--- config.mk ---
export PLATFORM = asap7
export DESIGN_NAME = y86_alu_flat
export DESIGN_NICKNAME = d
export VERILOG_FILES = /design/src/rtl/y86_alu_if.sv /design/src/rtl/y86_alu.sv /design/src/flat_wrapper.sv
export SDC_FILE = /design/constraint.sdc
export NUM_CORES = 1
export LEC_CHECK = 0
export ABC_AREA = 1
export BUFFER_PORTS_ARGS = -buffer_cell BUFx4_ASAP7_75t_R
export CAP_MARGIN = 10
export CORE_MARGIN = 1.5
export CORE_UTILIZATION = 56
export CORNER = WC
export CTS_BUF_LIST = BUFx4_ASAP7_75t_R
export DETAILED_ROUTE_END_ITERATION = 10
export PLACE_DENSITY = 0.91
export SYNTH_ARGS = -nofsm -noshare
export SYNTH_HDL_FRONTEND = slang
export SYNTH_SLANG_ARGS = --single-unit
export TNS_END_PERCENT = 30
--- constraint.sdc ---
# times in ps, capacitances in fF
create_clock -name clk -period 5100 [get_ports clk]
set_input_delay 255 -clock clk [delete_from_list [all_inputs] [get_ports clk]]
set_output_delay 255 -clock clk [all_outputs]
set_load 0.5 [all_outputs]
--- src/rtl/y86_alu_if.sv ---
// rtl/y86_alu_if.sv - operand/result bundle between the execute stage and the ALU
interface y86_alu_if;
  logic [1:0]         control;
  logic signed [63:0] a;
  logic signed [63:0] b;
  logic signed [63:0] ans;
  logic               overflow;

  modport master (
    output control,
    output a,
    output b,
    input  ans,
    input  overflow
  );

  modport slave (
    input  control,
    input  a,
    input  b,
    output ans,
    output overflow
  );
endinterface

--- src/rtl/y86_alu.sv ---
// rtl/y86_alu.sv - 64-bit Y86 ALU: ripple add/sub, and, xor, signed overflow, registered
module y86_full_adder (
  input  logic x,
  input  logic y,
  input  logic cin,
  output logic sum,
  output logic cout
);
  assign sum  = x ^ y ^ cin;
  assign cout = (x & y) | (cin & (x ^ y));
endmodule

module y86_alu (
  input  logic       clk,
  input  logic       rst_n,
  y86_alu_if.slave   bus
);
  localparam logic [1:0] OP_ADD = 2'b00;
  localparam logic [1:0] OP_SUB = 2'b01;
  localparam logic [1:0] OP_AND = 2'b10;
  localparam logic [1:0] OP_XOR = 2'b11;

  logic        sub_sel;
  logic [63:0] b_in;
  logic [64:0] carry;
  logic [63:0] sum;
  logic        unused_carry_out;

  logic [63:0] ans_d, ans_q;
  logic        ov_d, ov_q;

  // Subtraction reuses the adder: invert B and inject a carry-in of one.
  assign sub_sel  = (bus.control == OP_SUB);
  assign b_in     = bus.b ^ {64{sub_sel}};
  assign carry[0] = sub_sel;

  genvar i;
  generate
    for (i = 0; i < 64; i++) begin : g_ripple
      y86_full_adder u_fa (
        .x    (bus.a[i]),
        .y    (b_in[i]),
        .cin  (carry[i]),
        .sum  (sum[i]),
        .cout (carry[i+1])
      );
    end
  endgenerate

  // Unsigned carry-out is kept for observability only; overflow uses sign bits.
  assign unused_carry_out = carry[64];

  // Result mux and signed-overflow detection, logic ops in parallel with the adder.
  always_comb begin
    ans_d = '0;
    ov_d  = 1'b0;
    case (bus.control)
      OP_ADD: begin
        ans_d = sum;
        ov_d  = (bus.a[63] == bus.b[63]) && (sum[63] != bus.a[63]);
      end
      OP_SUB: begin
        ans_d = sum;
        ov_d  = (bus.a[63] != bus.b[63]) && (sum[63] != bus.a[63]);
      end
      OP_AND:  ans_d = bus.a & bus.b;
      OP_XOR:  ans_d = bus.a ^ bus.b;
      default: ans_d = '0;
    endcase
  end

  // Output register; reset clears any captured result immediately.
  always_ff @(posedge clk or negedge rst_n) begin
    if (!rst_n) begin
      ans_q <= '0;
      ov_q  <= 1'b0;
    end else begin
      ans_q <= ans_d;
      ov_q  <= ov_d;
    end
  end

  assign bus.ans      = ans_q;
  assign bus.overflow = ov_q;
endmodule

--- src/flat_wrapper.sv ---
// flat-port wrapper written by rule: the top's interface ports become plain ports
module y86_alu_flat 
  (clk, rst_n, bus_control, bus_a, bus_b, bus_ans, bus_overflow);
  y86_alu_if bus_i ();
  input  logic clk;
  input  logic rst_n;
  input wire logic [$bits(bus_i.control)-1:0] bus_control;
  input wire logic [$bits(bus_i.a)-1:0] bus_a;
  input wire logic [$bits(bus_i.b)-1:0] bus_b;
  output wire logic [$bits(bus_i.ans)-1:0] bus_ans;
  output wire logic [$bits(bus_i.overflow)-1:0] bus_overflow;
  assign bus_i.control = bus_control;
  assign bus_i.a = bus_a;
  assign bus_i.b = bus_b;
  assign bus_ans = bus_i.ans;
  assign bus_overflow = bus_i.overflow;
  y86_alu u_core (.clk(clk), .rst_n(rst_n), .bus(bus_i));
endmodule
==> impl_results.md <==
- CP Class: primary input to flop
- Crit path max-delay family: adder cells
- Die span in x: 15.8 um
- CP dominant cell by count: FAx1
- M2 Wirelength: 555 um
- Slew margin rel.: 0.214
- RSZ-0062 raised after global routing: no
- Final Setup Violations: 0
- Post-route ant nets: 0
- Routed M4 length: 286 um
- Number of global-route vias before repair: 6538
- Most common cell after layout, fill and taps aside: BUFx4
- WHS Path Cells: 2
- Initial core utilization: 0.578
- Crit path launch: bus_control[0]
- Row cnt: 46
- Highest Clock Rate: 219 MHz
- Die H: 15.8 um
- Setup Fix Bufs, Post-CTS: 0
- Data arrival, critical path: 4633 ps
- Sequential-to-total area share from yosys stat: 0.269
- Unique masters post-synth: 28
- Overall Global Routing Usage: 0.0968
- Hpwl dp: 1.56 mm
- CTS buffer count: 9
- Nets: 1148
- Avg Synthesized Cell Area: 0.130 um^2
- WHS Endpoint: u_core.bus.overflow$_DFF_PN0_
- GPL Wtd Cong: 0.564
- Boundary Pins: 197
- MaxCap Viol Count: 0
- Status: finished clean
- # diodes: 0
- Total number of vias: 6442
- Filler instances: 763
- Synth Instances: 705
- Max Slew Vio Count: 0
- Min-delay src: bus_control[1]
- Leakage: 1.12 uW
- Setup TNS: 0 ps
- CORE AREA: 158 um^2
- Period utilization: 0.897
- Hold Vio Cnt, Final: 0
- VDD IR max: 0.000130 V
- Pre-Repair DR Iteration Count: 4
- Root Buffer: BUFx4
- Slowest stage delay, CP: 75 ps
- Synth area leaders: DFFASRHQNx1 (27%), XNOR2x2 (18%), FAx1 (14%)
- Least-Margin Pin Slew: 251 ps
- Largest net degree at the start of global routing: 66
- YS warnings: 1
- Crit start category: primary input
- Area share of the largest cell type after synthesis: 0.269
- CTS sink count: 65
- Worst-path clk slew: 30 ps
- Via density: 6.15
- Crit path time final: 4576 ps
- Port bufs: 196
- CTS HTree Levels: 3
- Hold Path Class: primary input to flop
- Minimum hold slack: 205 ps
- Cts hold-fix bufs: 0
- Slowest cell on crit path: XNOR2x2
- Share of layout cells above drive strength 1: 0.400
- Clock Path Buffers: 2
- Grt ovf: 0
- Synth area leader: DFFASRHQNx1
- Fraction of registers with async set/reset: 1.00
- Commonest cells after routing, fill and taps aside: BUFx4 (207), INVx1 (189), XNOR2x2 (105)
- WL per Instance: 1.83 um
- P per Cell Area: 403 nW/um^2
- Final WL: 1.91 mm
- Worst-path fanout max: 16
- Req. time, crit path: 5157 ps
- Synth Flop Type: DFFASRHQNx1
- Synth Register Bits: 65
- DRC viols: 0
- Mapped Area: 91.5 um^2
- Post_cts resized: 0
- First-pass GRT wire length: 3.07 mm
- CP Capture Type: flop
- M3 WL post-DR: 939 um
- TritonCTS clock tree: built
- Initial DRC count: 117
- Buffers plus inverters on the worst setup path: 62
- Area growth from synthesis to layout: 26.3%
- Die area: 249 um^2
Yosys cell counts, types with 5 or more instances:
cell,count
AND2x2,37
BUFx2,11
XOR2x2,5
OAI21x1,46
XNOR2x2,105
FAx1,62
NOR2x1,18
DFFASRHQNx1,65
INVx1,189
OA21x2,16
AND3x1,62
OR3x1,17
BUFx6f,6
AOI21x1,45
through the flow:
stage	worst slack [ps]	cell area, um^2	total power (uW)	cells	util
global route	224	116	48.6	1048	0.730
finish	524	116	46.6	1048	0.730
detailed placement	380	114	40.0	1035	0.722
global placement	488	114	39.5	1035	0.722
CTS	460	116	46.9	1048	0.730
floorplan	658	94.3	31.2	769	-
report_power, final:
part / switching (uW) / total [uW] / internal (uW) / leakage, uW
Combinational: 11.0 / 25.7 / 13.8 / 0.948
Sequential: 0.652 / 13.8 / 13.0 / 0.152
Clock: 3.99 / 7.11 / 3.10 / 0.0196
kinds of logic after synthesis:
group,after synthesis,share of synthesized area
xor+xnor,110,0.193
buf+inv,217,0.124
other cells,1,0.000478
fa+ha+maj,63,0.140
simple gates,139,0.135
flops,65,0.269
compound gates,110,0.138
layer usage:
layer  global-route usage  part of all wire  vias to the layer above
M1                      -                 -                     2400
M2                  0.182              0.29                     3456
M3                  0.202              0.49                      462
M4                 0.0478              0.15                      124
M5                 0.0428             0.069                        0
M6                      0                 0                        0
M7                      0                 0                        -
flip-flops by register name, summed over array words and instances (netlist names):
name,cells
u_core.bus.overflow,1
u_core.bus.ans,64
worst max-delay path by stage:
| stage | to | slack, ps | depth (start not counted) |
|---|---|---|---|
| after global routing | u_core.bus.overflow$_DFF_PN0_ | 224 | 128 |
| after CTS | u_core.bus.overflow$_DFF_PN0_ | 460 | 128 |
| after floorplan | u_core.bus.overflow$_DFF_PN0_ | 658 | 128 |
| after global placement | u_core.bus.overflow$_DFF_PN0_ | 488 | 128 |
| after detailed placement | u_core.bus.overflow$_DFF_PN0_ | 380 | 128 |
| final | u_core.bus.overflow$_DFF_PN0_ | 524 | 128 |
final cells by class:
cell class	instances	area (um^2)	area share
clock buffer	11	1.12	0.00972
clock inverter	2	0.117	0.00101
inverter	191	8.44	0.0731
multi-input combinational	422	55.4	0.479
sequential	65	24.6	0.213
tap	92	2.68	0.0232
tie	65	2.84	0.0246
timing repair buffer	200	20.3	0.176
No activity file was read; power rests on OpenSTA's default activity.
